The PDK used here is ASAP7 with modified .lib files: the timing, capacitance and power values were changed, while the .lef, .gds and wire RC files are unchanged. All results below are for the modified .lib, and differ from what the original PDK gives.

===== config.mk =====
export PLATFORM = asap7
export DESIGN_NAME = uart_tx_periph_flat
export DESIGN_NICKNAME = d
export VERILOG_FILES = /design/src/rtl/uart_tx_periph_if.sv /design/src/rtl/uart_tx_periph.sv /design/src/flat_wrapper.sv
export SDC_FILE = /design/constraint.sdc
export NUM_CORES = 1
export LEC_CHECK = 0
export ABC_AREA = 1
export CELL_PAD_IN_SITES_DETAIL_PLACEMENT = 1
export CELL_PAD_IN_SITES_GLOBAL_PLACEMENT = 1
export CORE_MARGIN = 0.5
export CORE_UTILIZATION = 50
export CORNER = TC
export CTS_BUF_LIST = BUFx8_ASAP7_75t_R BUFx16f_ASAP7_75t_R
export DETAILED_ROUTE_END_ITERATION = 8
export DONT_BUFFER_PORTS = 1
export GPL_TIMING_DRIVEN = 0
export PLACE_DENSITY = 0.89
export SKIP_CTS_REPAIR_TIMING = 1
export SYNTH_ARGS = -nofsm -noshare
export SYNTH_HDL_FRONTEND = slang
export SYNTH_SLANG_ARGS = --single-unit
export TC_NLDM_LIB_FILES = /design/modified/asap7sc7p5t_AO_RVT_TT_nldm_211120.lib /design/modified/asap7sc7p5t_INVBUF_RVT_TT_nldm_220122.lib /design/modified/asap7sc7p5t_OA_RVT_TT_nldm_211120.lib /design/modified/asap7sc7p5t_SIMPLE_RVT_TT_nldm_211120.lib /design/modified/asap7sc7p5t_SEQ_RVT_TT_nldm_220123.lib

===== constraint.sdc =====
# times in ps, capacitances in fF
create_clock -name clk -period 375 [get_ports clk]
set_input_delay 18.75 -clock clk [delete_from_list [all_inputs] [get_ports clk]]
set_output_delay 18.75 -clock clk [all_outputs]
set_load 5 [all_outputs]

===== src/rtl/uart_tx_periph_if.sv =====
// CPU data-bus view of the UART transmitter: address/data/store strobe in, status word out.
interface uart_tx_periph_if;
    logic [9:0]  address;
    logic [31:0] data;
    logic        write;
    logic [31:0] status;

    modport master (output address, output data, output write, input status);
    modport slave  (input address, input data, input write, output status);
endinterface


===== src/rtl/uart_tx_periph.sv =====
// Memory-mapped UART transmitter: CPU stores fill a TX FIFO, a baud-timed FSM emits 8N1 frames.
// Define UART_TX_PARITY_EN to insert an even-parity bit between the data bits and the stop bit.
module uart_tx_periph #(
    parameter int         CLKS_PER_BIT = 87,
    parameter int         FIFO_DEPTH   = 8,
    parameter logic [9:0] BASE_ADDR    = 10'h3F8
) (
    input  logic            clk,
    input  logic            rst_n,
    uart_tx_periph_if.slave bus,
    output logic            tx,
    output logic            busy
);
    localparam int PW = (FIFO_DEPTH > 1) ? $clog2(FIFO_DEPTH) : 1;
    localparam int CW = $clog2(FIFO_DEPTH + 1);
    localparam int BW = (CLKS_PER_BIT > 1) ? $clog2(CLKS_PER_BIT) : 1;
    localparam logic [9:0]    STATUS_ADDR = BASE_ADDR + 10'd4;
    localparam logic [BW-1:0] BAUD_LAST   = BW'(CLKS_PER_BIT - 1);
    localparam logic [CW-1:0] COUNT_FULL  = CW'(FIFO_DEPTH);

`ifdef UART_TX_PARITY_EN
    typedef enum logic [2:0] {IDLE, START, DATA, PARITY, STOP} state_t;
`else
    typedef enum logic [1:0] {IDLE, START, DATA, STOP} state_t;
`endif

    state_t        state_q, state_d;
    logic [BW-1:0] baud_q, baud_d;
    logic [2:0]    bit_idx_q, bit_idx_d;
    logic [7:0]    shift_q, shift_d;
    logic          tx_q, tx_d;
    logic [PW-1:0] wr_ptr_q, wr_ptr_d;
    logic [PW-1:0] rd_ptr_q, rd_ptr_d;
    logic [CW-1:0] count_q, count_d;
    logic          overflow_q, overflow_d;
    logic [7:0]    fifo_mem_q [FIFO_DEPTH];
`ifdef UART_TX_PARITY_EN
    logic          parity_q, parity_d;
`endif

    logic empty, full, push_req, push, pop, clr_req, baud_done;
    logic [7:0] count_ext;
    logic [3:0] count_sat;

    // FIFO bookkeeping and sticky overflow; a pop in the same cycle frees room for a push into a full FIFO.
    always_comb begin
        empty     = (count_q == '0);
        full      = (count_q == COUNT_FULL);
        baud_done = (baud_q == BAUD_LAST);
        push_req  = bus.write && (bus.address == BASE_ADDR);
        clr_req   = bus.write && (bus.address == STATUS_ADDR) && bus.data[0];
        pop       = (state_q == IDLE) && !empty;
        push      = push_req && (!full || pop);
        wr_ptr_d  = push ? wr_ptr_q + PW'(1) : wr_ptr_q;
        rd_ptr_d  = pop  ? rd_ptr_q + PW'(1) : rd_ptr_q;
        count_d   = count_q;
        if (push && !pop) begin
            count_d = count_q + CW'(1);
        end else if (pop && !push) begin
            count_d = count_q - CW'(1);
        end
        overflow_d = overflow_q;
        if (push_req && !push) begin
            overflow_d = 1'b1;
        end else if (clr_req) begin
            overflow_d = 1'b0;
        end
    end

    always_comb begin
        state_d = state_q;
        case (state_q)
            IDLE:  if (!empty) state_d = START;
            START: if (baud_done) state_d = DATA;
            DATA: begin
                if (baud_done && bit_idx_q == 3'd7) begin
`ifdef UART_TX_PARITY_EN
                    state_d = PARITY;
`else
                    state_d = STOP;
`endif
                end
            end
`ifdef UART_TX_PARITY_EN
            PARITY: if (baud_done) state_d = STOP;
`endif
            STOP:  if (baud_done) state_d = IDLE;
            default: state_d = IDLE;
        endcase
    end

    // tx is registered from the next state so the line changes on the same edge as the state.
    always_comb begin
        baud_d    = (state_q == IDLE || baud_done) ? '0 : baud_q + BW'(1);
        bit_idx_d = bit_idx_q;
        shift_d   = shift_q;
        if (pop) begin
            shift_d   = fifo_mem_q[rd_ptr_q];
            bit_idx_d = '0;
        end else if (state_q == DATA && baud_done) begin
            shift_d   = {1'b0, shift_q[7:1]};
            bit_idx_d = bit_idx_q + 3'd1;
        end
`ifdef UART_TX_PARITY_EN
        parity_d = pop ? ^fifo_mem_q[rd_ptr_q] : parity_q;
`endif
        tx_d = 1'b1;
        case (state_d)
            START:  tx_d = 1'b0;
            DATA:   tx_d = shift_d[0];
`ifdef UART_TX_PARITY_EN
            PARITY: tx_d = parity_d;
`endif
            default: tx_d = 1'b1;
        endcase
    end

    always_ff @(posedge clk or negedge rst_n) begin
        if (!rst_n) begin
            state_q    <= IDLE;
            baud_q     <= '0;
            bit_idx_q  <= '0;
            tx_q       <= 1'b1;
            wr_ptr_q   <= '0;
            rd_ptr_q   <= '0;
            count_q    <= '0;
            overflow_q <= 1'b0;
        end else begin
            state_q    <= state_d;
            baud_q     <= baud_d;
            bit_idx_q  <= bit_idx_d;
            tx_q       <= tx_d;
            wr_ptr_q   <= wr_ptr_d;
            rd_ptr_q   <= rd_ptr_d;
            count_q    <= count_d;
            overflow_q <= overflow_d;
        end
    end

    // Payload storage carries no reset; the control state above decides what is valid.
    always_ff @(posedge clk) begin
        shift_q <= shift_d;
`ifdef UART_TX_PARITY_EN
        parity_q <= parity_d;
`endif
        if (push) begin
            fifo_mem_q[wr_ptr_q] <= bus.data[7:0];
        end
    end

    assign count_ext  = 8'(count_q);
    assign count_sat  = (count_ext > 8'd15) ? 4'hF : count_ext[3:0];
    assign busy       = (state_q != IDLE) || !empty;
    assign tx         = tx_q;
    assign bus.status = {24'b0, count_sat, overflow_q, busy, empty, full};
endmodule


===== src/flat_wrapper.sv =====
// flat-port wrapper written by rule: the top's interface ports become plain ports
module uart_tx_periph_flat 
#(
    parameter int         CLKS_PER_BIT = 87,
    parameter int         FIFO_DEPTH   = 8,
    parameter logic [9:0] BASE_ADDR    = 10'h3F8
)
  (clk, rst_n, tx, busy, bus_address, bus_data, bus_write, bus_status);
  uart_tx_periph_if bus_i ();
  input  logic clk;
  input  logic rst_n;
  output logic tx;
  output logic busy;
  input wire logic [$bits(bus_i.address)-1:0] bus_address;
  input wire logic [$bits(bus_i.data)-1:0] bus_data;
  input wire logic [$bits(bus_i.write)-1:0] bus_write;
  output wire logic [$bits(bus_i.status)-1:0] bus_status;
  assign bus_i.address = bus_address;
  assign bus_i.data = bus_data;
  assign bus_i.write = bus_write;
  assign bus_status = bus_i.status;
  uart_tx_periph #(.CLKS_PER_BIT(CLKS_PER_BIT), .FIFO_DEPTH(FIFO_DEPTH), .BASE_ADDR(BASE_ADDR)) u_core (.clk(clk), .rst_n(rst_n), .bus(bus_i), .tx(tx), .busy(busy));
endmodule

===== asap7_excerpts/config.mk =====
# Some lines of asap7/config.mk
# The design's config.mk overrides what is set with ?=.
export DONT_USE_CELLS          = *x1p*_ASAP7* *xp*_ASAP7*
export DONT_USE_CELLS          += SDF* ICG*
export PLACE_DENSITY ?= 0.60
export MIN_ROUTING_LAYER       ?= M2
export MIN_CLK_ROUTING_LAYER   ?= M4
export MAX_ROUTING_LAYER       ?= M7

===== asap7_excerpts/tech.lef =====
# Some lines of asap7/lef/asap7_tech_1x_201209.lef
LAYER M1
  TYPE ROUTING ;
  DIRECTION VERTICAL ;
  PITCH 0.036 ;
  WIDTH 0.018 ;
END M1
LAYER M2
  TYPE ROUTING ;
  DIRECTION HORIZONTAL ;
  WIDTH 0.018 ;
  PITCH 0.045 0.036 ;
END M2
LAYER M3
  TYPE ROUTING ;
  DIRECTION VERTICAL ;
  PITCH 0.036 ;
  WIDTH 0.018 ;
END M3
LAYER M4
  TYPE ROUTING ;
  DIRECTION HORIZONTAL ;
  PITCH 0.048 ;
  WIDTH 0.024 ;
END M4
LAYER M5
  TYPE ROUTING ;
  DIRECTION VERTICAL ;
  PITCH 0.048 ;
  WIDTH 0.024 ;
END M5
LAYER M6
  TYPE ROUTING ;
  DIRECTION HORIZONTAL ;
  PITCH 0.064 ;
  WIDTH 0.032 ;
END M6
LAYER M7
  TYPE ROUTING ;
  DIRECTION VERTICAL ;
  PITCH 0.064 ;
  WIDTH 0.032 ;
  TYPE ROUTING ;
  DIRECTION VERTICAL ;
END M7
# Some lines of asap7/lef/asap7sc7p5t_28_R_1x_220121a.lef
SITE asap7sc7p5t
  CLASS CORE ;
  SIZE 0.054 BY 0.270 ;
END asap7sc7p5t

===== asap7_excerpts/setRC.tcl =====
# Some lines of asap7/setRC.tcl
# kohm/um and fF/um, for estimates until the routed wires are extracted.
set_layer_rc -layer M2 -resistance 4.62311E-02 -capacitance 1.84542E-01
set_layer_rc -layer M3 -resistance 3.63251E-02 -capacitance 1.53955E-01
set_layer_rc -layer M4 -resistance 2.03083E-02 -capacitance 1.89434E-01
set_layer_rc -layer M5 -resistance 1.93005E-02 -capacitance 1.71593E-01
set_layer_rc -layer M6 -resistance 1.18619E-02 -capacitance 1.76146E-01
set_layer_rc -layer M7 -resistance 1.25311E-02 -capacitance 1.47030E-01
set_wire_rc -signal -resistance 3.23151E-02 -capacitance 1.73323E-01
set_wire_rc -clock -resistance 5.13971E-02 -capacitance 1.44549E-01

===== asap7_excerpts/modified/cells.lib =====
/* modified .lib: these are not the original PDK's values */
/* An excerpt, not the whole library; the values are the modified ones that the flow read. It holds,
   for a selection of cell families, the type with the most instances after synthesis of run 1. Some
   cells of the worst setup path after synthesis of run 1 are included. Some of that path's arcs
   have their delay table, with only the index points near the path's slews and loads. Of an arc's
   conditions, only those that set its delay on the path are kept. Further tables are examples, with
   their first few index points only. All files have the units and conditions of the first.
   Everything else is left out. */
/* /design/modified/asap7sc7p5t_AO_RVT_TT_nldm_211120.lib (modified) */
library (asap7sc7p5t_AO_RVT_TT_nldm_211120) {
  delay_model : table_lookup;
  capacitive_load_unit (1,ff);
  leakage_power_unit : "1pW";
  time_unit : "1ps";
  voltage_unit : "1V";
  nom_voltage : 0.7;
  lu_table_template (delay_template_7x7_x1) {
    variable_1 : input_net_transition;
    variable_2 : total_output_net_capacitance;
  }
  cell (AOI21x1_ASAP7_75t_R) {
    area : 0.11664;
    leakage_power () {
      value : 215.83;
    }
    pin (Y) {
      direction : output;
      function : "(!A1 * !B) + (!A2 * !B)";
      max_capacitance : 23.04;
      timing () {
        related_pin : "B";
        timing_sense : negative_unate;
        timing_type : combinational;
        when : "(A1 * !A2)";
        cell_rise (delay_template_7x7_x1) {
          index_1 ("10, 20");
          index_2 ("0.72, 1.44, 2.88");
          values ( \
            "13.5172, 16.9052, 23.4736", \
            "17.1127, 20.6116, 27.1046" \
          );
        }
      }
    }
    pin (A1) {
      direction : input;
      capacitance : 1.09027;
    }
    pin (A2) {
      direction : input;
      capacitance : 0.944023;
    }
    pin (B) {
      direction : input;
      capacitance : 1.11168;
    }
  }
}
/* /design/modified/asap7sc7p5t_INVBUF_RVT_TT_nldm_220122.lib (modified) */
library (asap7sc7p5t_INVBUF_RVT_TT_nldm_211120) {
  lu_table_template (delay_template_7x7_x1) {
    variable_1 : input_net_transition;
    variable_2 : total_output_net_capacitance;
  }
  power_lut_template (power_template_7x7_x1) {
    variable_1 : input_transition_time;
    variable_2 : total_output_net_capacitance;
  }
  cell (BUFx2_ASAP7_75t_R) {
    area : 0.0729;
    leakage_power () {
      value : 177.354;
    }
    pin (Y) {
      direction : output;
      function : "A";
      max_capacitance : 92.16;
      timing () {
        related_pin : "A";
        timing_sense : positive_unate;
        timing_type : combinational;
        cell_rise (delay_template_7x7_x1) {
          index_1 ("5, 10");
          index_2 ("1.44, 2.88");
          values ( \
            "20.2241, 24.1837", \
            "22.3471, 26.2235" \
          );
        }
      }
    }
    pin (A) {
      direction : input;
      capacitance : 0.512908;
    }
  }
  cell (INVx1_ASAP7_75t_R) {
    area : 0.04374;
    leakage_power () {
      value : 78.273;
    }
    pin (Y) {
      direction : output;
      function : "!A";
      max_capacitance : 46.08;
      timing () {
        related_pin : "A";
        timing_sense : negative_unate;
        timing_type : combinational;
        cell_rise (delay_template_7x7_x1) {
          index_1 ("20, 40, 80");
          index_2 ("5.76, 11.52");
          values ( \
            "22.7203, 38.5293", \
            "27.9733, 43.7591", \
            "38.0237, 54.5672" \
          );
        }
      }
      internal_power () {
        related_pin : "A";
        rise_power (power_template_7x7_x1) {
          index_1 ("5, 10, 20");
          index_2 ("0.72, 1.44");
          values ( \
            "0.0814559, 0.0835872", \
            "0.0778788, 0.0798895", \
            "0.0766245, 0.0778955" \
          );
        }
      }
    }
    pin (A) {
      direction : input;
      capacitance : 0.855501;
    }
  }
}
/* /design/modified/asap7sc7p5t_OA_RVT_TT_nldm_211120.lib (modified) */
library (asap7sc7p5t_OA_RVT_TT_nldm_211120) {
  lu_table_template (delay_template_7x7_x1) {
    variable_1 : input_net_transition;
    variable_2 : total_output_net_capacitance;
  }
  cell (OA21x2_ASAP7_75t_R) {
    area : 0.10206;
    leakage_power () {
      value : 366.313;
    }
    pin (Y) {
      direction : output;
      function : "(A1 * B) + (A2 * B)";
      max_capacitance : 92.16;
    }
    pin (A1) {
      direction : input;
      capacitance : 0.75437;
    }
    pin (A2) {
      direction : input;
      capacitance : 0.795452;
    }
    pin (B) {
      direction : input;
      capacitance : 0.778809;
    }
  }
  cell (OAI21x1_ASAP7_75t_R) {
    area : 0.11664;
    pin (Y) {
      direction : output;
      function : "(!A1 * !A2) + (!B)";
      max_capacitance : 46.08;
      timing () {
        related_pin : "A2";
        timing_sense : negative_unate;
        timing_type : combinational;
        cell_rise (delay_template_7x7_x1) {
          index_1 ("10, 20");
          index_2 ("0.72, 1.44");
          values ( \
            "9.82036, 12.2093", \
            "11.893, 14.4553" \
          );
        }
      }
    }
    pin (A1) {
      direction : input;
      capacitance : 1.51286;
    }
    pin (A2) {
      direction : input;
      capacitance : 1.2954;
    }
    pin (B) {
      direction : input;
      capacitance : 1.70094;
    }
  }
}
/* /design/modified/asap7sc7p5t_SIMPLE_RVT_TT_nldm_211120.lib (modified) */
library (asap7sc7p5t_SIMPLE_RVT_TT_nldm_211120) {
  lu_table_template (delay_template_7x7_x1) {
    variable_1 : input_net_transition;
    variable_2 : total_output_net_capacitance;
  }
  power_lut_template (power_template_7x7_x1) {
    variable_1 : input_transition_time;
    variable_2 : total_output_net_capacitance;
  }
  cell (AND3x1_ASAP7_75t_R) {
    area : 0.08748;
    leakage_power () {
      value : 245.854;
    }
    pin (Y) {
      direction : output;
      function : "(A * B * C)";
      max_capacitance : 46.08;
      timing () {
        related_pin : "A";
        timing_sense : positive_unate;
        timing_type : combinational;
        cell_rise (delay_template_7x7_x1) {
          index_1 ("5, 10, 20");
          index_2 ("0.72, 1.44, 2.88");
          values ( \
            "18.8368, 22.0896, 27.6526", \
            "19.9511, 23.2447, 28.7438", \
            "22.416, 25.6148, 31.1681" \
          );
        }
      }
    }
    pin (A) {
      direction : input;
      capacitance : 0.60155;
    }
    pin (B) {
      direction : input;
      capacitance : 0.564075;
    }
    pin (C) {
      direction : input;
      capacitance : 0.563336;
    }
  }
  cell (FAx1_ASAP7_75t_R) {
    area : 0.20412;
    leakage_power () {
      value : 354.356;
    }
    pin (CON) {
      direction : output;
      function : "(!A * !B) + (!A * !CI) + (!B * !CI)";
      max_capacitance : 46.08;
      timing () {
        related_pin : "CI";
        timing_sense : negative_unate;
        timing_type : combinational;
        when : "(!A * B)";
        cell_rise (delay_template_7x7_x1) {
          index_1 ("10, 20, 40");
          index_2 ("0.72, 1.44");
          values ( \
            "19.4701, 25.1013", \
            "22.3976, 28.1133", \
            "28.5982, 34.5164" \
          );
        }
      }
    }
    pin (SN) {
      direction : output;
      function : "(A * B * !CI) + (A * !B * CI) + (!A * B * CI) + (!A * !B * !CI)";
      max_capacitance : 46.08;
    }
    pin (A) {
      direction : input;
      capacitance : 2.15581;
    }
    pin (B) {
      direction : input;
      capacitance : 2.35612;
    }
    pin (CI) {
      direction : input;
      capacitance : 1.76346;
    }
  }
  cell (NAND2x1_ASAP7_75t_R) {
    area : 0.08748;
    leakage_power () {
      value : 147.802;
    }
    pin (Y) {
      direction : output;
      function : "(!A) + (!B)";
      max_capacitance : 46.08;
      timing () {
        related_pin : "A";
        timing_sense : negative_unate;
        timing_type : combinational;
        cell_rise (delay_template_7x7_x1) {
          index_1 ("5, 10, 20");
          index_2 ("0.72, 1.44, 2.88");
          values ( \
            "9.23562, 11.8738, 17.0193", \
            "10.7623, 13.4871, 18.6154", \
            "14.0181, 16.6915, 21.8834" \
          );
        }
      }
    }
    pin (A) {
      direction : input;
      capacitance : 1.29714;
    }
    pin (B) {
      direction : input;
      capacitance : 1.29733;
    }
  }
  cell (NOR2x1_ASAP7_75t_R) {
    area : 0.08748;
    leakage_power () {
      value : 183.821;
    }
    pin (Y) {
      direction : output;
      function : "(!A * !B)";
      max_capacitance : 46.08;
      internal_power () {
        related_pin : "B";
        rise_power (power_template_7x7_x1) {
          index_1 ("5, 10, 20");
          index_2 ("0.72, 1.44");
          values ( \
            "0.239485, 0.244179", \
            "0.231893, 0.239114", \
            "0.226679, 0.230527" \
          );
        }
      }
    }
    pin (A) {
      direction : input;
      capacitance : 1.09148;
    }
    pin (B) {
      direction : input;
      capacitance : 1.10873;
    }
  }
  cell (NOR3x2_ASAP7_75t_R) {
    area : 0.2916;
    pin (Y) {
      direction : output;
      function : "(!A * !B * !C)";
      max_capacitance : 92.16;
      timing () {
        related_pin : "C";
        timing_sense : negative_unate;
        timing_type : combinational;
        cell_fall (delay_template_7x7_x1) {
          index_1 ("20, 40, 80");
          index_2 ("2.88, 5.76, 11.52");
          values ( \
            "12.7816, 15.9901, 22.356", \
            "17.003, 20.6922, 27.1112", \
            "23.0914, 27.9374, 35.8344" \
          );
        }
      }
    }
    pin (A) {
      direction : input;
      capacitance : 2.90251;
    }
    pin (B) {
      direction : input;
      capacitance : 2.83851;
    }
    pin (C) {
      direction : input;
      capacitance : 2.61849;
    }
  }
  cell (OR2x2_ASAP7_75t_R) {
    area : 0.08748;
    leakage_power () {
      value : 255.316;
    }
    pin (Y) {
      direction : output;
      function : "(A) + (B)";
      max_capacitance : 92.16;
      timing () {
        related_pin : "A";
        timing_sense : positive_unate;
        timing_type : combinational;
        cell_rise (delay_template_7x7_x1) {
          index_1 ("5, 10, 20");
          index_2 ("1.44, 2.88");
          values ( \
            "18.5032, 21.8771", \
            "20.2675, 23.6573", \
            "23.6351, 26.9812" \
          );
        }
      }
    }
    pin (A) {
      direction : input;
      capacitance : 0.582725;
    }
    pin (B) {
      direction : input;
      capacitance : 0.598879;
    }
  }
  cell (TIEHIx1_ASAP7_75t_R) {
    area : 0.04374;
    leakage_power () {
      value : 1.55199;
    }
    pin (H) {
      direction : output;
      function : "1";
    }
  }
  cell (XNOR2x2_ASAP7_75t_R) {
    area : 0.16038;
    pin (Y) {
      direction : output;
      function : "(A * B) + (!A * !B)";
      max_capacitance : 92.16;
      timing () {
        related_pin : "B";
        timing_sense : negative_unate;
        timing_type : combinational;
        when : "!A";
        cell_fall (delay_template_7x7_x1) {
          index_1 ("40, 80");
          index_2 ("1.44, 2.88");
          values ( \
            "37.524, 40.7636", \
            "42.5341, 45.7503" \
          );
        }
      }
    }
    pin (A) {
      direction : input;
      capacitance : 1.31308;
    }
    pin (B) {
      direction : input;
      capacitance : 1.26947;
    }
  }
  cell (XOR2x2_ASAP7_75t_R) {
    area : 0.16038;
    leakage_power () {
      value : 464.232;
    }
    pin (Y) {
      direction : output;
      function : "(A * !B) + (!A * B)";
      max_capacitance : 92.16;
    }
    pin (A) {
      direction : input;
      capacitance : 1.24313;
    }
    pin (B) {
      direction : input;
      capacitance : 1.31224;
    }
  }
}
/* /design/modified/asap7sc7p5t_SEQ_RVT_TT_nldm_220123.lib (modified) */
library (asap7sc7p5t_SEQ_RVT_TT_nldm_220123) {
  lu_table_template (delay_template_7x7) {
    variable_1 : input_net_transition;
    variable_2 : total_output_net_capacitance;
  }
  power_lut_template (passive_power_template_7x1) {
    variable_1 : input_transition_time;
  }
  cell (DFFASRHQNx1_ASAP7_75t_R) {
    area : 0.37908;
    pin (QN) {
      direction : output;
      function : "IQN";
      max_capacitance : 46.08;
      timing () {
        related_pin : "CLK";
        timing_sense : non_unate;
        timing_type : rising_edge;
        cell_fall (delay_template_7x7) {
          index_1 ("5, 10");
          index_2 ("2.88, 5.76, 11.52, 23.04");
          values ( \
            "52.4286, 62.9033, 79.7628, 110.009", \
            "53.7774, 64.2521, 81.1153, 111.358" \
          );
        }
      }
    }
    pin (CLK) {
      direction : input;
      capacitance : 0.467528;
    }
    pin (D) {
      direction : input;
      capacitance : 0.567296;
    }
    pin (RESETN) {
      direction : input;
      capacitance : 0.747188;
    }
    pin (SETN) {
      direction : input;
      capacitance : 1.09024;
    }
    ff (IQN,IQNN) {
      clear : "!SETN";
      clocked_on : "CLK";
      next_state : "!D";
      preset : "!RESETN";
    }
  }
  cell (DFFHQNx1_ASAP7_75t_R) {
    area : 0.2916;
    leakage_power () {
      value : 436.5;
    }
    pin (QN) {
      direction : output;
      function : "IQN";
      max_capacitance : 46.08;
    }
    pin (CLK) {
      direction : input;
      capacitance : 0.479483;
      internal_power () {
        when : "(!D * !QN)";
        fall_power (passive_power_template_7x1) {
          index_1 ("5, 10, 20");
          values ( \
            "0.378732, 0.376467, 0.372574" \
          );
        }
      }
    }
    pin (D) {
      direction : input;
      capacitance : 0.56441;
    }
    ff (IQN,IQNN) {
      clocked_on : "CLK";
      next_state : "!D";
    }
  }
}

(results with the modified .lib)
* The excerpt's cells in the synthesized netlist of run 1
** Instances and area
- NOR2x1 :: number 194, area 16.971 um^2
- INVx1 :: number 128, area 5.599 um^2
- DFFHQNx1 :: number 72, area 20.995 um^2
- AND3x1 :: number 35, area 3.062 um^2
- BUFx2 :: number 32, area 2.333 um^2
- NAND2x1 :: number 25, area 2.187 um^2
- DFFASRHQNx1 :: number 24, area 9.098 um^2
- OA21x2 :: number 20, area 2.041 um^2
- OAI21x1 :: number 19, area 2.216 um^2
- AOI21x1 :: number 16, area 1.866 um^2
- XOR2x2 :: number 8, area 1.283 um^2
- NOR3x2 :: number 2, area 0.583 um^2
- FAx1 :: number 1, area 0.204 um^2
- XNOR2x2 :: number 1, area 0.160 um^2
- OR2x2 :: number 1, area 0.087 um^2
- TIEHIx1 :: number 1, area 0.044 um^2
- types not in the excerpt (19) :: number 140, area 19.027 um^2
- all cells :: number 719, area 87.757 um^2

* Slew, load and delay along the worst setup path after synthesis of run 1
OpenSTA, ideal clock, no wires.
** Launch
- Path type :: reg-to-reg
- Launch clock arrival :: 0.0 ps
** Arc by arc
- DFFASRHQNx1 :: timing arc CLK->QN, edges rise->fall, input slew 0.0 ps, fanout 4, output load 7.78 fF, arc delay 67.5 ps, arrival at the output 67.5 ps
- INVx1 :: timing arc A->Y, edges fall->rise, input slew 53.7 ps, fanout 3, output load 8.10 fF, arc delay 37.9 ps, arrival at the output 105.4 ps
- NOR3x2 :: timing arc C->Y, edges rise->fall, input slew 54.9 ps, fanout 3, output load 4.04 fF, arc delay 20.9 ps, arrival at the output 126.3 ps
- NOR2x2 :: timing arc B->Y, edges fall->rise, input slew 21.6 ps, fanout 7, output load 9.45 fF, arc delay 19.2 ps, arrival at the output 145.5 ps
- NOR3x1 :: timing arc B->Y, edges rise->fall, input slew 30.1 ps, fanout 2, output load 2.87 fF, arc delay 17.2 ps, arrival at the output 162.7 ps
- FAx1 :: timing arc CI->CON, edges fall->rise, input slew 20.5 ps, fanout 1, output load 1.27 fF, arc delay 26.9 ps, arrival at the output 189.6 ps
- XNOR2x2 :: timing arc B->Y, edges rise->fall, input slew 47.0 ps, fanout 2, output load 2.20 fF, arc delay 40.1 ps, arrival at the output 229.7 ps
- AOI21x1 :: timing arc B->Y, edges fall->rise, input slew 13.1 ps, fanout 1, output load 1.05 fF, arc delay 16.2 ps, arrival at the output 245.9 ps
- NOR2x1 :: timing arc A->Y, edges rise->fall, input slew 20.6 ps, fanout 1, output load 1.30 fF, arc delay 10.4 ps, arrival at the output 256.3 ps
- OAI21x1 :: timing arc A2->Y, edges fall->rise, input slew 10.8 ps, fanout 1, output load 0.57 fF, arc delay 9.5 ps, arrival at the output 265.8 ps
** At the end point
- Arrival :: 265.8 ps
- Data required time :: 359.0 ps
- Path slack :: 93.2 ps

(results with the modified .lib)
==> results of run 1 <==
-- registers in the layout (all words and copies together) (netlist names) --
register / flops
u_core.overflow_q: 1
u_core.wr_ptr_q: 3
u_core.fifo_mem_q: 64
u_core.shift_q: 8
u_core.state_q: 2
u_core.baud_q: 7
u_core.rd_ptr_q: 3
u_core.count_q: 4
u_core.bit_idx_q: 3
u_core.tx: 1
-- how the worst max path moves through the flow --
stage	from	slack, ps	end
detailed placement	u_core.count_q[0]	76	u_core.count_q[2]
global route	u_core.count_q[0]	44	u_core.count_q[2]
finish	u_core.count_q[0]	55	u_core.count_q[2]
global placement	u_core.count_q[0]	81	u_core.count_q[2]
floorplan	u_core.count_q[0]	93	u_core.count_q[2]
CTS	u_core.count_q[0]	74	bus_status[2]
-- synth_stat cells (all sizes together) --
master	number	area share (%)
TIEHI	1	0.050
XNOR2	1	0.18
OA21	20	2.3
OAI22	1	0.17
AND2	16	1.7
AND3	35	3.5
AO21	4	0.40
OA22	6	1.0
INV	145	7.6
FA	1	0.23
AND4	1	0.12
OR2	1	0.10
AOI21	16	2.1
NOR3	64	12
DFFASRHQN	24	10
OAI21	19	2.5
DFFHQN	72	24
NAND2	27	2.8
NAND3	5	1.4
TIELO	1	0.050
NOR2	198	20
BUF	51	5.7
OA211	2	0.27
XOR2	8	1.5
-- stage by stage --
step                area (µm²)  worst slack [ps]
global route              97.2              44.3
floorplan                 89.8              93.2
detailed placement        92.6              76.2
finish                    97.2              55.2
CTS                       95.1              73.5
global placement          92.6              81.3
-- kinds of logic after synthesis --
| group | after synthesis |
|---|---|
| simple gates | 347 |
| compound gates | 68 |
| flops | 96 |
| xor+xnor | 9 |
| fa+ha+maj | 1 |
| other cells | 2 |
| buf+inv | 196 |
-- layer usage --
metal	share of wire, %	vias to the layer above
M1	-	2263
M2	39	3106
M3	51	233
M4	6.9	51
M5	2.8	0
M6	0	0
M7	0	-
-- worst max-delay path: stages, from the launching register on --
cell	delay, ps
DFFASRHQNx1_ASAP7_75t_R	75
INVx1_ASAP7_75t_R	40
NOR3x2_ASAP7_75t_R	22
NOR2x2_ASAP7_75t_R	21
NOR3x1_ASAP7_75t_R	19
FAx1_ASAP7_75t_R	28
XNOR2x2_ASAP7_75t_R	41
AOI21x1_ASAP7_75t_R	17
NOR2x1_ASAP7_75t_R	11
OAI21x1_ASAP7_75t_R	10
BUFx2_ASAP7_75t_R	22
-- area by class of cell --
class / instances / area, µm²
flip-flops and latches: 96 / 30.1
fillers: 1279 / 73.6
well taps: 96 / 2.80
plain buffers: 51 / 5.04
clock buffers: 12 / 2.25
repair buffers: 29 / 2.11
multi-input cells: 425 / 45.9
clock inverters: 4 / 0.277
inverters: 145 / 6.63
tie cells: 48 / 2.10
-- where the power goes --
group	total [µW]	internal, µW	switching, µW
Combinational	60.9	17.0	43.7
Sequential	188	185	2.32
Clock	225	113	112
==> qor.json, run 1 <==
{
  "setup_path": {
    "reg2reg_setup_slack_ps": 55,
    "critical_path.startpoint_type": "flip-flop",
    "worst_path_arrival_ps": 374,
    "rr_startpoint": "u_core.count_q[0]",
    "r2r-end": "u_core.count_q[2]",
    "worstSetupPathType": "reg -> reg",
    "endpoint_class_of_the_critical_path": "flip-flop",
    "cp.required_ps": 430,
    "crit_path_max_fanout": 7,
    "rr_worst_depth": 10
  },
  "cts": {
    "htreeDepth": 3,
    "root_buffer": "BUFx8_ASAP7_75t_R",
    "worst_skew_pair.late_latency_ps": 68,
    "cts.sink_count": 96,
    "ctsLongestPathBuffers": 2,
    "clkTransAtPathRegs_ps": 23,
    "tritoncts": "built",
    "cts_inserted_buffers": 9
  },
  "timing": {
    "hold_viol_final": 0,
    "final-max-slew-violation-count": 0,
    "worst_hold_slack_ps": 0.603,
    "max_freq_mhz": 3130,
    "finalSetupViolCount": 0,
    "max_slew.worst_pin.slew_ps": 138,
    "finalSetupTns_ps": 0,
    "worst_slew_margin_rel_pct": 56.9,
    "final.setup_skew_ps": 4.88,
    "grt_setup_unrepaired": "false",
    "period_share_pct": 85.3,
    "layout_min_cycle_time_ps": 320
  },
  "synthesis": {
    "synthSimpleGateAreaFrac_pct": 41.6,
    "netlist_instances": 719,
    "synth-compound-area-share_pct": 8.81,
    "synth-xor-area-share_pct": 1.64,
    "synth_sequential_area_ratio_pct": 34.3,
    "synthAdderAreaFrac_pct": 0.233,
    "synth-seq-cells": 96,
    "synthesis.yosys.warnings": 1,
    "synth.cell_area_um2": 87.8,
    "synth_comb_area_leader": "simple AND/OR/NAND/NOR gates",
    "synth_area_per_cell_um2": 0.122,
    "ys_types": 35
  },
  "power_and_ir_drop": {
    "leakage_power_uw": 0.174,
    "power.ir.vdd_worst_mv": 2.17,
    "total_power_uw": 474,
    "pwr_cell_area_mw_per_mm2": 4880
  },
  "floorplanning": {
    "die_area_um2": 203,
    "die_w_um": 14.2,
    "core_area_um2": 171,
    "design.portCount": 79,
    "initial_utilization_pct": 51.4,
    "floorplan.rows": 48,
    "die_y_um": 14.2
  },
  "global_route": {
    "track_usage_pct": 10.9,
    "first_global_vias": 5438,
    "pin_count_of_the_biggest_net_entering_global_routing": 25,
    "grt_pass1_wl_um": 2700,
    "grt_overflow": 0,
    "gr-usage-m2_pct": 24.9,
    "use_m3_pct": 23.1,
    "top_usage_layer": "M2",
    "globalRoutem4Util_pct": 1.88
  },
  "drt": {
    "dr.first_iter.drc_count": 132,
    "remaining_drc_errors": 0,
    "wl_m3_um": 902,
    "avgViaCountPerCell": 6.24,
    "length_of_the_first_detailed_routing_pass_in_iterations": 4,
    "routedWlPerCell_um": 1.94,
    "wl_m4_um": 121,
    "route.vias.total": 5653,
    "remaining_antenna_violation_count": 0,
    "wl_um": 1760,
    "detail_route.wirelength.m2_um": 684
  },
  "run": {
    "max_cap_viol_count": 0
  },
  "outcome": {
    "run_status": "finished clean"
  },
  "layout": {
    "layout-drive-gt1-share_pct": 22.0,
    "design.final.nets": 851,
    "final_cell_mix": "NOR2x1_ASAP7_75t_R (194), INVx1_ASAP7_75t_R (128), DFFHQNx1_ASAP7_75t_R (72), NOR3x1_ASAP7_75t_R (62), BUFx2_ASAP7_75t_R (61)",
    "insertedDiodeCount": 0,
    "final_cells": 906,
    "mostFrequentLayoutCell": "NOR2x1_ASAP7_75t_R",
    "final_core_utilization_pct": 56.9,
    "areaGrowthSynthToFinish_pct": 10.8
  },
  "place": {
    "weighted_congestion_at_the_end_of_routability_driven_global_placement": 0.563,
    "buffers_on_ports": 0,
    "placed_cells_incl_taps": 861,
    "dp.final_hpwl_um": 1310
  },
  "hold_path": {
    "class_of_the_tightest_hold_or_removal_check": "in -> async"
  }
}
Note: power is estimated with default switching activity, not from simulation.
==> run 2, diff against run 1 <==
- CTS_BUF_LIST: BUFx8_ASAP7_75t_R BUFx16f_ASAP7_75t_R -> BUFx16f_ASAP7_75t_R
(results with the modified .lib)
==> run 2 against run 1 <==
Combinational power shrank 4.1%; largest power group unchanged; fmax up 7.7%; cell area increased by 0.63%; core utilization is 0.36 points higher; first-iteration DRC count down 43%; count of clock-buffer cells in the layout shrank 2; setup slack better by 23 ps.
==> qor.json, run 2 (synthesized netlist as in run 1, its figures left out) <==
{
  "timing": {
    "max_slew.worst_pin.slew": {"value": 134, "unit": "ps", "change": "was 138 ps"},
    "worst_hold_slack": {"value": 2.27, "unit": "ps", "change": "was 0.603 ps"},
    "period_share": {"value": 79.2, "unit": "%", "change": "was 85.3%"},
    "worst_slew_margin_rel": {"value": 58.1, "unit": "%", "change": "was 56.9%"},
    "final.setup_skew": {"value": 4.78, "unit": "ps", "change": "was 4.88 ps"},
    "max_freq": {"value": 3370, "unit": "MHz", "change": "was 3130 MHz"},
    "finalSetupViolCount": {"value": 0, "change": "unchanged"},
    "grt_setup_unrepaired": {"value": "false", "change": "unchanged"},
    "hold_viol_final": {"value": 0, "change": "unchanged"},
    "layout_min_cycle_time": {"value": 297, "unit": "ps", "change": "was 320 ps"},
    "final-max-slew-violation-count": {"value": 0, "change": "unchanged"},
    "finalSetupTns": {"value": 0, "unit": "ps", "change": "unchanged"}
  },
  "cts": {
    "tritoncts": {"value": "built", "change": "unchanged"},
    "root_buffer": {"value": "BUFx16f_ASAP7_75t_R", "change": "was BUFx8_ASAP7_75t_R"},
    "cts.sink_count": {"value": 96, "change": "unchanged"},
    "worst_skew_pair.late_latency": {"value": 58, "unit": "ps", "change": "was 68 ps"},
    "htreeDepth": {"value": 3, "change": "unchanged"},
    "ctsLongestPathBuffers": {"value": 2, "change": "unchanged"},
    "cts_inserted_buffers": {"value": 9, "change": "unchanged"},
    "clkTransAtPathRegs": {"value": 15, "unit": "ps", "change": "was 23 ps"}
  },
  "setup_path": {
    "worst_path_arrival": {"value": 341, "unit": "ps", "change": "was 374 ps"},
    "cp.required": {"value": 419, "unit": "ps", "change": "was 430 ps"},
    "timing.critical_path.depth": {"value": 9, "change": "was 10"},
    "critical_path.startpoint_type": {"value": "flip-flop", "change": "unchanged"},
    "reg2reg_setup_slack": {"value": 78, "unit": "ps", "change": "was 55 ps"},
    "critical-path-top-delay-family": {"value": "simple AND/OR/NAND/NOR gates", "change": "was flip-flops"},
    "timing.critical_path.cells": {"value": "INVx1 -> NOR3x2 -> NOR2x2 -> NOR3x1 -> FAx1 -> XNOR2x2 -> AOI21x1 -> NOR2x1 -> OAI21x1", "change": "was INVx1 -> NOR3x2 -> NOR2x2 -> NOR3x1 -> FAx1 -> XNOR2x2 -> AOI21x1 -> NOR2x1 -> OAI21x1 -> BUFx2"},
    "worstSetupPathType": {"value": "reg -> reg", "change": "unchanged"},
    "crit_path_max_fanout": {"value": 7, "change": "unchanged"},
    "endpoint_class_of_the_critical_path": {"value": "flip-flop", "change": "unchanged"},
    "timing.critical_path.slowest_cell_delay": {"value": 72, "unit": "ps", "change": "was 75 ps"},
    "cp.buffers_inverters": {"value": 1, "change": "was 2"},
    "critical_path.slowest_cell": {"value": "DFFASRHQNx1_ASAP7_75t_R", "change": "unchanged"},
    "rr_worst_depth": {"value": 9, "change": "was 10"}
  },
  "layout": {
    "regMostFlops": {"value": "u_core.fifo_mem_q", "change": "unchanged"},
    "regArea": {"value": 30.1, "unit": "µm²", "change": "unchanged"},
    "mostFrequentLayoutCell": {"value": "NOR2x1_ASAP7_75t_R", "change": "unchanged"},
    "final_design_area_no_fill": {"value": 97.8, "unit": "µm²", "change": "was 97.2 µm²"},
    "areaGrowthSynthToFinish": {"value": 11.5, "unit": "%", "change": "was 10.8%"},
    "combined_area_of_the_multi_input_logic_cells": {"value": 45.9, "unit": "µm²", "change": "unchanged"},
    "nFillCells": {"value": 1267, "change": "was 1279"},
    "design.final.nets": {"value": 845, "change": "was 851"},
    "final_cells": {"value": 900, "change": "was 906"},
    "insertedDiodeCount": {"value": 0, "change": "unchanged"},
    "largest_registers_ranked_by_flip_flop_count": {"value": "u_core.fifo_mem_q (64), u_core.shift_q (8), u_core.baud_q (7)", "change": "unchanged"},
    "layout-drive-gt1-share": {"value": 21.1, "unit": "%", "change": "was 22.0%"},
    "largest_register_ffs": {"value": 64, "change": "unchanged"},
    "final_cell_mix": {"value": "NOR2x1_ASAP7_75t_R (194), INVx1_ASAP7_75t_R (130), DFFHQNx1_ASAP7_75t_R (72), NOR3x1_ASAP7_75t_R (62), BUFx2_ASAP7_75t_R (55)", "change": "was NOR2x1_ASAP7_75t_R (194), INVx1_ASAP7_75t_R (128), DFFHQNx1_ASAP7_75t_R (72), NOR3x1_ASAP7_75t_R (62), BUFx2_ASAP7_75t_R (61)"}
  },
  "floorplanning": {
    "core_area": {"value": 171, "unit": "µm²", "change": "unchanged"},
    "design.portCount": {"value": 79, "change": "unchanged"},
    "floorplan.rows": {"value": 48, "change": "unchanged"},
    "initial_utilization": {"value": 51.4, "unit": "%", "change": "unchanged"},
    "die_y": {"value": 14.2, "unit": "µm", "change": "unchanged"},
    "die_w": {"value": 14.2, "unit": "µm", "change": "unchanged"},
    "die_area": {"value": 203, "unit": "µm²", "change": "unchanged"}
  },
  "place": {
    "dp.final_hpwl": {"value": 1310, "unit": "µm", "change": "unchanged"},
    "placed_cell_areas": {"value": 92.6, "unit": "µm²", "change": "unchanged"},
    "weighted_congestion_at_the_end_of_routability_driven_global_placement": {"value": 0.563, "change": "unchanged"},
    "placed_cells_incl_taps": {"value": 861, "change": "unchanged"},
    "buffers_on_ports": {"value": 0, "change": "unchanged"}
  },
  "drt": {
    "remaining_antenna_violation_count": {"value": 0, "change": "unchanged"},
    "dr.first_iter.drc_count": {"value": 75, "change": "was 132"},
    "wl": {"value": 1770, "unit": "µm", "change": "was 1760 µm"},
    "avgViaCountPerCell": {"value": 6.29, "change": "was 6.24"},
    "remaining_drc_errors": {"value": 0, "change": "unchanged"},
    "route.vias.total": {"value": 5659, "change": "was 5653"},
    "routedWlPerCell": {"value": 1.97, "unit": "µm", "change": "was 1.94 µm"},
    "length_of_the_first_detailed_routing_pass_in_iterations": {"value": 2, "change": "was 4"}
  },
  "global_route": {
    "track_usage": {"value": 11.0, "unit": "%", "change": "was 10.9%"},
    "pin_count_of_the_biggest_net_entering_global_routing": {"value": 25, "change": "unchanged"},
    "grt_overflow": {"value": 0, "change": "unchanged"},
    "grt_pass1_wl": {"value": 2720, "unit": "µm", "change": "was 2700 µm"},
    "first_global_vias": {"value": 5511, "change": "was 5438"}
  },
  "run": {
    "max_cap_viol_count": {"value": 0, "change": "unchanged"}
  },
  "power_and_ir_drop": {
    "leakage_power": {"value": 0.176, "unit": "µW", "change": "was 0.174 µW"},
    "cell_internal_pwr": {"value": 378, "unit": "µW", "change": "was 315 µW"},
    "p_seq_share": {"value": 34.6, "unit": "%", "change": "was 39.6%"},
    "clockPowerShare": {"value": 54.8, "unit": "%", "change": "was 47.5%"},
    "total_power": {"value": 549, "unit": "µW", "change": "was 474 µW"},
    "power.share.switching": {"value": 31.2, "unit": "%", "change": "was 33.4%"},
    "switching_power": {"value": 171, "unit": "µW", "change": "was 158 µW"},
    "power.ir.vdd_worst": {"value": 2.57, "unit": "mV", "change": "was 2.17 mV"},
    "pwr_cell_area": {"value": 5610, "unit": "mW/mm²", "change": "was 4880 mW/mm²"},
    "power_frac_comb": {"value": 10.6, "unit": "%", "change": "was 12.8%"}
  },
  "outcome": {
    "run_status": {"value": "finished clean", "change": "unchanged"}
  },
  "hold_path": {
    "hold-path-cell-count": 4,
    "class_of_the_tightest_hold_or_removal_check": {"value": "in -> reg", "change": "was in -> async"}
  }
}
-- run 2: cell types whose count changed in the layout (fill, tap and decap cells not counted) --
cell / before / now
BUFx16f_ASAP7_75t_R: 1 / 10
BUFx8_ASAP7_75t_R: 11 / 0
BUFx2_ASAP7_75t_R: 61 / 55
INVx1_ASAP7_75t_R: 128 / 130
-- run 2: final timing paths --
path | end | start
setup / recovery | u_core.count_q[2] | u_core.count_q[0]
hold / removal | u_core.fifo_mem_q[0][6] | bus_data[6]
setup reg to reg | u_core.count_q[2] | u_core.count_q[0]
hold reg to reg | u_core.fifo_mem_q[1][0] | u_core.fifo_mem_q[1][0]
max in group asynchronous | u_core.tx | rst_n
min in group asynchronous | u_core.baud_q[2] | rst_n
-- run 2: layout make-up --
type,count,area share [%]
Buffer,51,5.16
Multi-Input combinational cell,425,46.9
Clock inverter,6,0.373
Timing Repair Buffer,23,1.71
Tie cell,48,2.15
Inverter,145,6.78
Sequential cell,96,30.8
Clock buffer,10,3.28
Tap cell,96,2.86
-- run 2: per-layer routing --
| layer | up-vias | part of all wire (%) | GRT usage (%) | routed length (µm) |
|---|---|---|---|---|
| M2 | 3124 | 39 | 24.5 | 689 |
| M6 | 0 | 0 | 0 | 0 |
| M1 | 2250 | - | - | - |
| M4 | 53 | 6.3 | 1.54 | 112 |
| M7 | - | 0 | 0 | 0 |
| M5 | 0 | 3.0 | 2.89 | 53 |
| M3 | 232 | 52 | 24.0 | 914 |
-- run 2: worst register-to-register path, stage by stage, from the launching register on --
cell and delay, ps:
DFFASRHQNx1_ASAP7_75t_R 72, INVx1_ASAP7_75t_R 41, NOR3x2_ASAP7_75t_R 23, NOR2x2_ASAP7_75t_R 22, NOR3x1_ASAP7_75t_R 20, FAx1_ASAP7_75t_R 28, XNOR2x2_ASAP7_75t_R 41, AOI21x1_ASAP7_75t_R 17
NOR2x1_ASAP7_75t_R 11, OAI21x1_ASAP7_75t_R 10
-- run 2: per-stage QoR --
step	setup WS, ps	utilization (%)
finish	77.9	57.3
global placement	81.3	54.2
global route	67.6	57.3
floorplan	93.2	-
detailed placement	76.2	54.2
CTS	76.9	56.3
-- run 2: power by group through the flow --
stage                     sequential [µW]  clock (µW)  combinational (µW)
after floorplan                       195           0                49.8
after global placement                195           0                53.0
after detailed placement              195           0                53.5
after CTS                             190         303                53.6
after global routing                  190         314                61.0
final                                 190         301                58.4
==> run 3, diff against run 2 <==
- clock period: 375 -> 280 ps (I/O delays scaled with it)
(results with the modified .lib)
==> run 3 against run 2 <==
First-iteration DRC count up 24%; die area unchanged; cell area up 0.66%; core utilization up 0.38 points; sequential cell count unchanged; combinational power up 41%; critical endpoint unchanged; highest routed layer unchanged.
==> qor.json, run 3 (synthesized netlist as in run 1, its figures left out) <==
{
  "outcome": {
    "run_status": {"value": "finished clean", "change": "unchanged"}
  },
  "drt": {
    "wl": {"value": 1900, "unit": "µm", "change": "was 1770 µm"},
    "avgViaCountPerCell": {"value": 6.38, "change": "was 6.29"},
    "remaining_antenna_violation_count": {"value": 0, "change": "unchanged"},
    "remaining_drc_errors": {"value": 0, "change": "unchanged"},
    "route.vias.total": {"value": 5806, "change": "was 5659"},
    "routedWlPerCell": {"value": 2.08, "unit": "µm", "change": "was 1.97 µm"},
    "length_of_the_first_detailed_routing_pass_in_iterations": {"value": 4, "change": "was 2"},
    "dr.first_iter.drc_count": {"value": 93, "change": "was 75"}
  },
  "setup_path": {
    "cp.buffers_inverters": {"value": 1, "change": "unchanged"},
    "critical_path.slowest_cell": {"value": "DFFASRHQNx1_ASAP7_75t_R", "change": "unchanged"},
    "timing.critical_path.cells": {"value": "BUFx6f -> NAND2x1 -> NOR3x2 -> NOR2x2 -> NOR3x1 -> FAx1 -> XNOR2x2 -> AOI21x1 -> NOR2x1 -> OAI21x1", "change": "was INVx1 -> NOR3x2 -> NOR2x2 -> NOR3x1 -> FAx1 -> XNOR2x2 -> AOI21x1 -> NOR2x1 -> OAI21x1"},
    "cp.required": {"value": 323, "unit": "ps", "change": "was 419 ps"},
    "worst_path_arrival": {"value": 311, "unit": "ps", "change": "was 341 ps"},
    "critical_path.startpoint_type": {"value": "flip-flop", "change": "unchanged"},
    "crit_path_max_fanout": {"value": 4, "change": "was 7"},
    "endpoint_class_of_the_critical_path": {"value": "flip-flop", "change": "unchanged"},
    "worstSetupPathType": {"value": "reg -> reg", "change": "unchanged"},
    "timing.critical_path.slowest_cell_delay": {"value": 49, "unit": "ps", "change": "was 72 ps"},
    "critical-path-top-delay-family": {"value": "simple AND/OR/NAND/NOR gates", "change": "unchanged"}
  },
  "power_and_ir_drop": {
    "total_power": {"value": 709, "unit": "µW", "change": "was 549 µW"},
    "cell_internal_pwr": {"value": 484, "unit": "µW", "change": "was 378 µW"},
    "clockPowerShare": {"value": 52.5, "unit": "%", "change": "was 54.8%"},
    "pwr_cell_area": {"value": 7200, "unit": "mW/mm²", "change": "was 5610 mW/mm²"},
    "switching_power": {"value": 225, "unit": "µW", "change": "was 171 µW"},
    "leakage_power": {"value": 0.178, "unit": "µW", "change": "was 0.176 µW"},
    "power_frac_comb": {"value": 11.7, "unit": "%", "change": "was 10.6%"},
    "p_seq_share": {"value": 35.8, "unit": "%", "change": "was 34.6%"},
    "power.share.switching": {"value": 31.7, "unit": "%", "change": "was 31.2%"},
    "power.ir.vdd_worst": {"value": 5.03, "unit": "mV", "change": "was 2.57 mV"}
  },
  "cts": {
    "worst_skew_pair.late_latency": {"value": 57, "unit": "ps", "change": "was 58 ps"},
    "root_buffer": {"value": "BUFx16f_ASAP7_75t_R", "change": "unchanged"},
    "clkTransAtPathRegs": {"value": 15, "unit": "ps", "change": "about the same"},
    "cts_inserted_buffers": {"value": 9, "change": "unchanged"},
    "htreeDepth": {"value": 3, "change": "unchanged"},
    "tritoncts": {"value": "built", "change": "unchanged"},
    "ctsLongestPathBuffers": {"value": 2, "change": "unchanged"},
    "cts.sink_count": {"value": 96, "change": "unchanged"}
  },
  "run": {
    "max_cap_viol_count": {"value": 0, "change": "unchanged"}
  },
  "layout": {
    "insertedDiodeCount": {"value": 0, "change": "unchanged"},
    "areaGrowthSynthToFinish": {"value": 12.2, "unit": "%", "change": "was 11.5%"},
    "layout-drive-gt1-share": {"value": 22.0, "unit": "%", "change": "was 21.1%"},
    "design.final.nets": {"value": 855, "change": "was 845"},
    "final_design_area_no_fill": {"value": 98.5, "unit": "µm²", "change": "was 97.8 µm²"},
    "mostFrequentLayoutCell": {"value": "NOR2x1_ASAP7_75t_R", "change": "unchanged"},
    "regMostFlops": {"value": "u_core.fifo_mem_q", "change": "unchanged"},
    "largest_registers_ranked_by_flip_flop_count": {"value": "u_core.fifo_mem_q (64), u_core.shift_q (8), u_core.baud_q (7)", "change": "unchanged"},
    "largest_register_ffs": {"value": 64, "change": "unchanged"},
    "final_cell_mix": {"value": "NOR2x1_ASAP7_75t_R (194), INVx1_ASAP7_75t_R (131), DFFHQNx1_ASAP7_75t_R (72), NOR3x1_ASAP7_75t_R (62), BUFx2_ASAP7_75t_R (57)", "change": "was NOR2x1_ASAP7_75t_R (194), INVx1_ASAP7_75t_R (130), DFFHQNx1_ASAP7_75t_R (72), NOR3x1_ASAP7_75t_R (62), BUFx2_ASAP7_75t_R (55)"}
  },
  "global_route": {
    "grt_pass1_wl": {"value": 2720, "unit": "µm", "change": "about the same"},
    "track_usage": {"value": 11.0, "unit": "%", "change": "about the same"},
    "first_global_vias": {"value": 5643, "change": "was 5511"},
    "pin_count_of_the_biggest_net_entering_global_routing": {"value": 25, "change": "unchanged"},
    "grt_overflow": {"value": 0, "change": "unchanged"}
  },
  "timing": {
    "hold_viol_final": {"value": 0, "change": "unchanged"},
    "finalSetupViolCount": {"value": 0, "change": "unchanged"},
    "layout_min_cycle_time": {"value": 268, "unit": "ps", "change": "was 297 ps"},
    "grt_setup_unrepaired": {"value": "false", "change": "unchanged"},
    "worst_slew_margin_rel": {"value": 58.9, "unit": "%", "change": "was 58.1%"},
    "period_share": {"value": 95.9, "unit": "%", "change": "was 79.2%"},
    "max_slew.worst_pin.slew": {"value": 132, "unit": "ps", "change": "was 134 ps"},
    "crit_path_setup_slack_layout": {"value": 11.5, "unit": "ps", "change": "was 77.9 ps"},
    "worst_hold_slack": {"value": 3.34, "unit": "ps", "change": "was 2.27 ps"},
    "max_freq": {"value": 3720, "unit": "MHz", "change": "was 3370 MHz"},
    "final.setup_skew": {"value": 4.48, "unit": "ps", "change": "was 4.78 ps"},
    "finalSetupTns": {"value": 0, "unit": "ps", "change": "unchanged"},
    "final-max-slew-violation-count": {"value": 0, "change": "unchanged"}
  },
  "floorplanning": {
    "core_area": {"value": 171, "unit": "µm²", "change": "unchanged"},
    "die_area": {"value": 203, "unit": "µm²", "change": "unchanged"},
    "initial_utilization": {"value": 51.4, "unit": "%", "change": "unchanged"},
    "die_y": {"value": 14.2, "unit": "µm", "change": "unchanged"},
    "die_w": {"value": 14.2, "unit": "µm", "change": "unchanged"},
    "floorplan.rows": {"value": 48, "change": "unchanged"},
    "design.portCount": {"value": 79, "change": "unchanged"}
  },
  "hold_path": {
    "class_of_the_tightest_hold_or_removal_check": {"value": "in -> reg", "change": "unchanged"}
  },
  "place": {
    "worst_slack_at_placement": {"value": -21.1, "unit": "ps", "change": "was 76.2 ps"},
    "weighted_congestion_at_the_end_of_routability_driven_global_placement": {"value": 0.562, "change": "was 0.563"},
    "placed_cell_areas": {"value": 92.6, "unit": "µm²", "change": "about the same"},
    "dp.final_hpwl": {"value": 1310, "unit": "µm", "change": "about the same"},
    "buffers_on_ports": {"value": 0, "change": "unchanged"}
  }
}
[run 3: cell count changes in the layout (fill, tap and decap cells not counted)]
cell,before,now
INVx3_ASAP7_75t_R,2,1
INVx4_ASAP7_75t_R,2,1
BUFx2_ASAP7_75t_R,55,57
INVx2_ASAP7_75t_R,17,19
BUFx6f_ASAP7_75t_R,6,8
BUFx16f_ASAP7_75t_R,10,9
BUFx3_ASAP7_75t_R,9,15
INVx1_ASAP7_75t_R,130,131
[run 3: layout make-up]
class                           instances  area [µm²]
Clock buffer                            9        2.89
Tap cell                               96        2.80
Timing Repair Buffer                   33        2.58
Buffer                                 51        5.10
Tie cell                               48        2.10
Fill cell                            1280        72.3
Sequential cell                        96        30.1
Inverter                              145        6.66
Clock inverter                          7       0.335
Multi-Input combinational cell        425        45.9
[run 3: worst reg2reg max path: stages, from the launching register on]
cell and delay (ps):
DFFASRHQNx1_ASAP7_75t_R 49, BUFx6f_ASAP7_75t_R 30, NAND2x1_ASAP7_75t_R 21, NOR3x2_ASAP7_75t_R 14, NOR2x2_ASAP7_75t_R 12, NOR3x1_ASAP7_75t_R 15, FAx1_ASAP7_75t_R 32, XNOR2x2_ASAP7_75t_R 42
AOI21x1_ASAP7_75t_R 18, NOR2x1_ASAP7_75t_R 12, OAI21x1_ASAP7_75t_R 11
[run 3: power groups by stage]
stage | Clock (µW) | Sequential [µW] | Combinational, µW
4_1_cts | 372 | 255 | 73.0
6_report | 372 | 254 | 82.6
3_3_place_gp | 0 | 261 | 71.1
5_1_grt | 386 | 254 | 85.8
2_1_floorplan | 0 | 261 | 66.6
3_5_place_dp | 0 | 261 | 72.8
[run 3: path summary, 6_finish.rpt]
kind	startpoint	end	slack [ps]	cells after the start
worst max-delay path	u_core.count_q[1]	u_core.count_q[2]	12	10
worst min-delay path	bus_data[4]	u_core.fifo_mem_q[4][4]	3	4
worst max register to register	u_core.count_q[1]	u_core.count_q[2]	12	10
worst min register to register	u_core.fifo_mem_q[1][0]	u_core.fifo_mem_q[1][0]	48	3
max in group asynchronous	rst_n	u_core.tx	221	2
min in group asynchronous	rst_n	u_core.bit_idx_q[1]	6	2
[run 3: routing by layer]
layer / share of wire (%) / track usage [%] / routed length [µm]
M7: 0 / 0 / 0
M6: 0 / 0 / 0
M5: 3.0 / 3.22 / 56
M4: 7.2 / 1.60 / 136
M3: 53 / 23.7 / 1000
M2: 37 / 24.6 / 701
[run 3: metrics by stage]
stage | utilization (%) | instances
5_1_grt | 57.7 | 910
3_3_place_gp | 54.2 | 861
2_1_floorplan | - | 765
6_report | 57.7 | 910
3_5_place_dp | 54.2 | 861
4_1_cts | 56.1 | 877
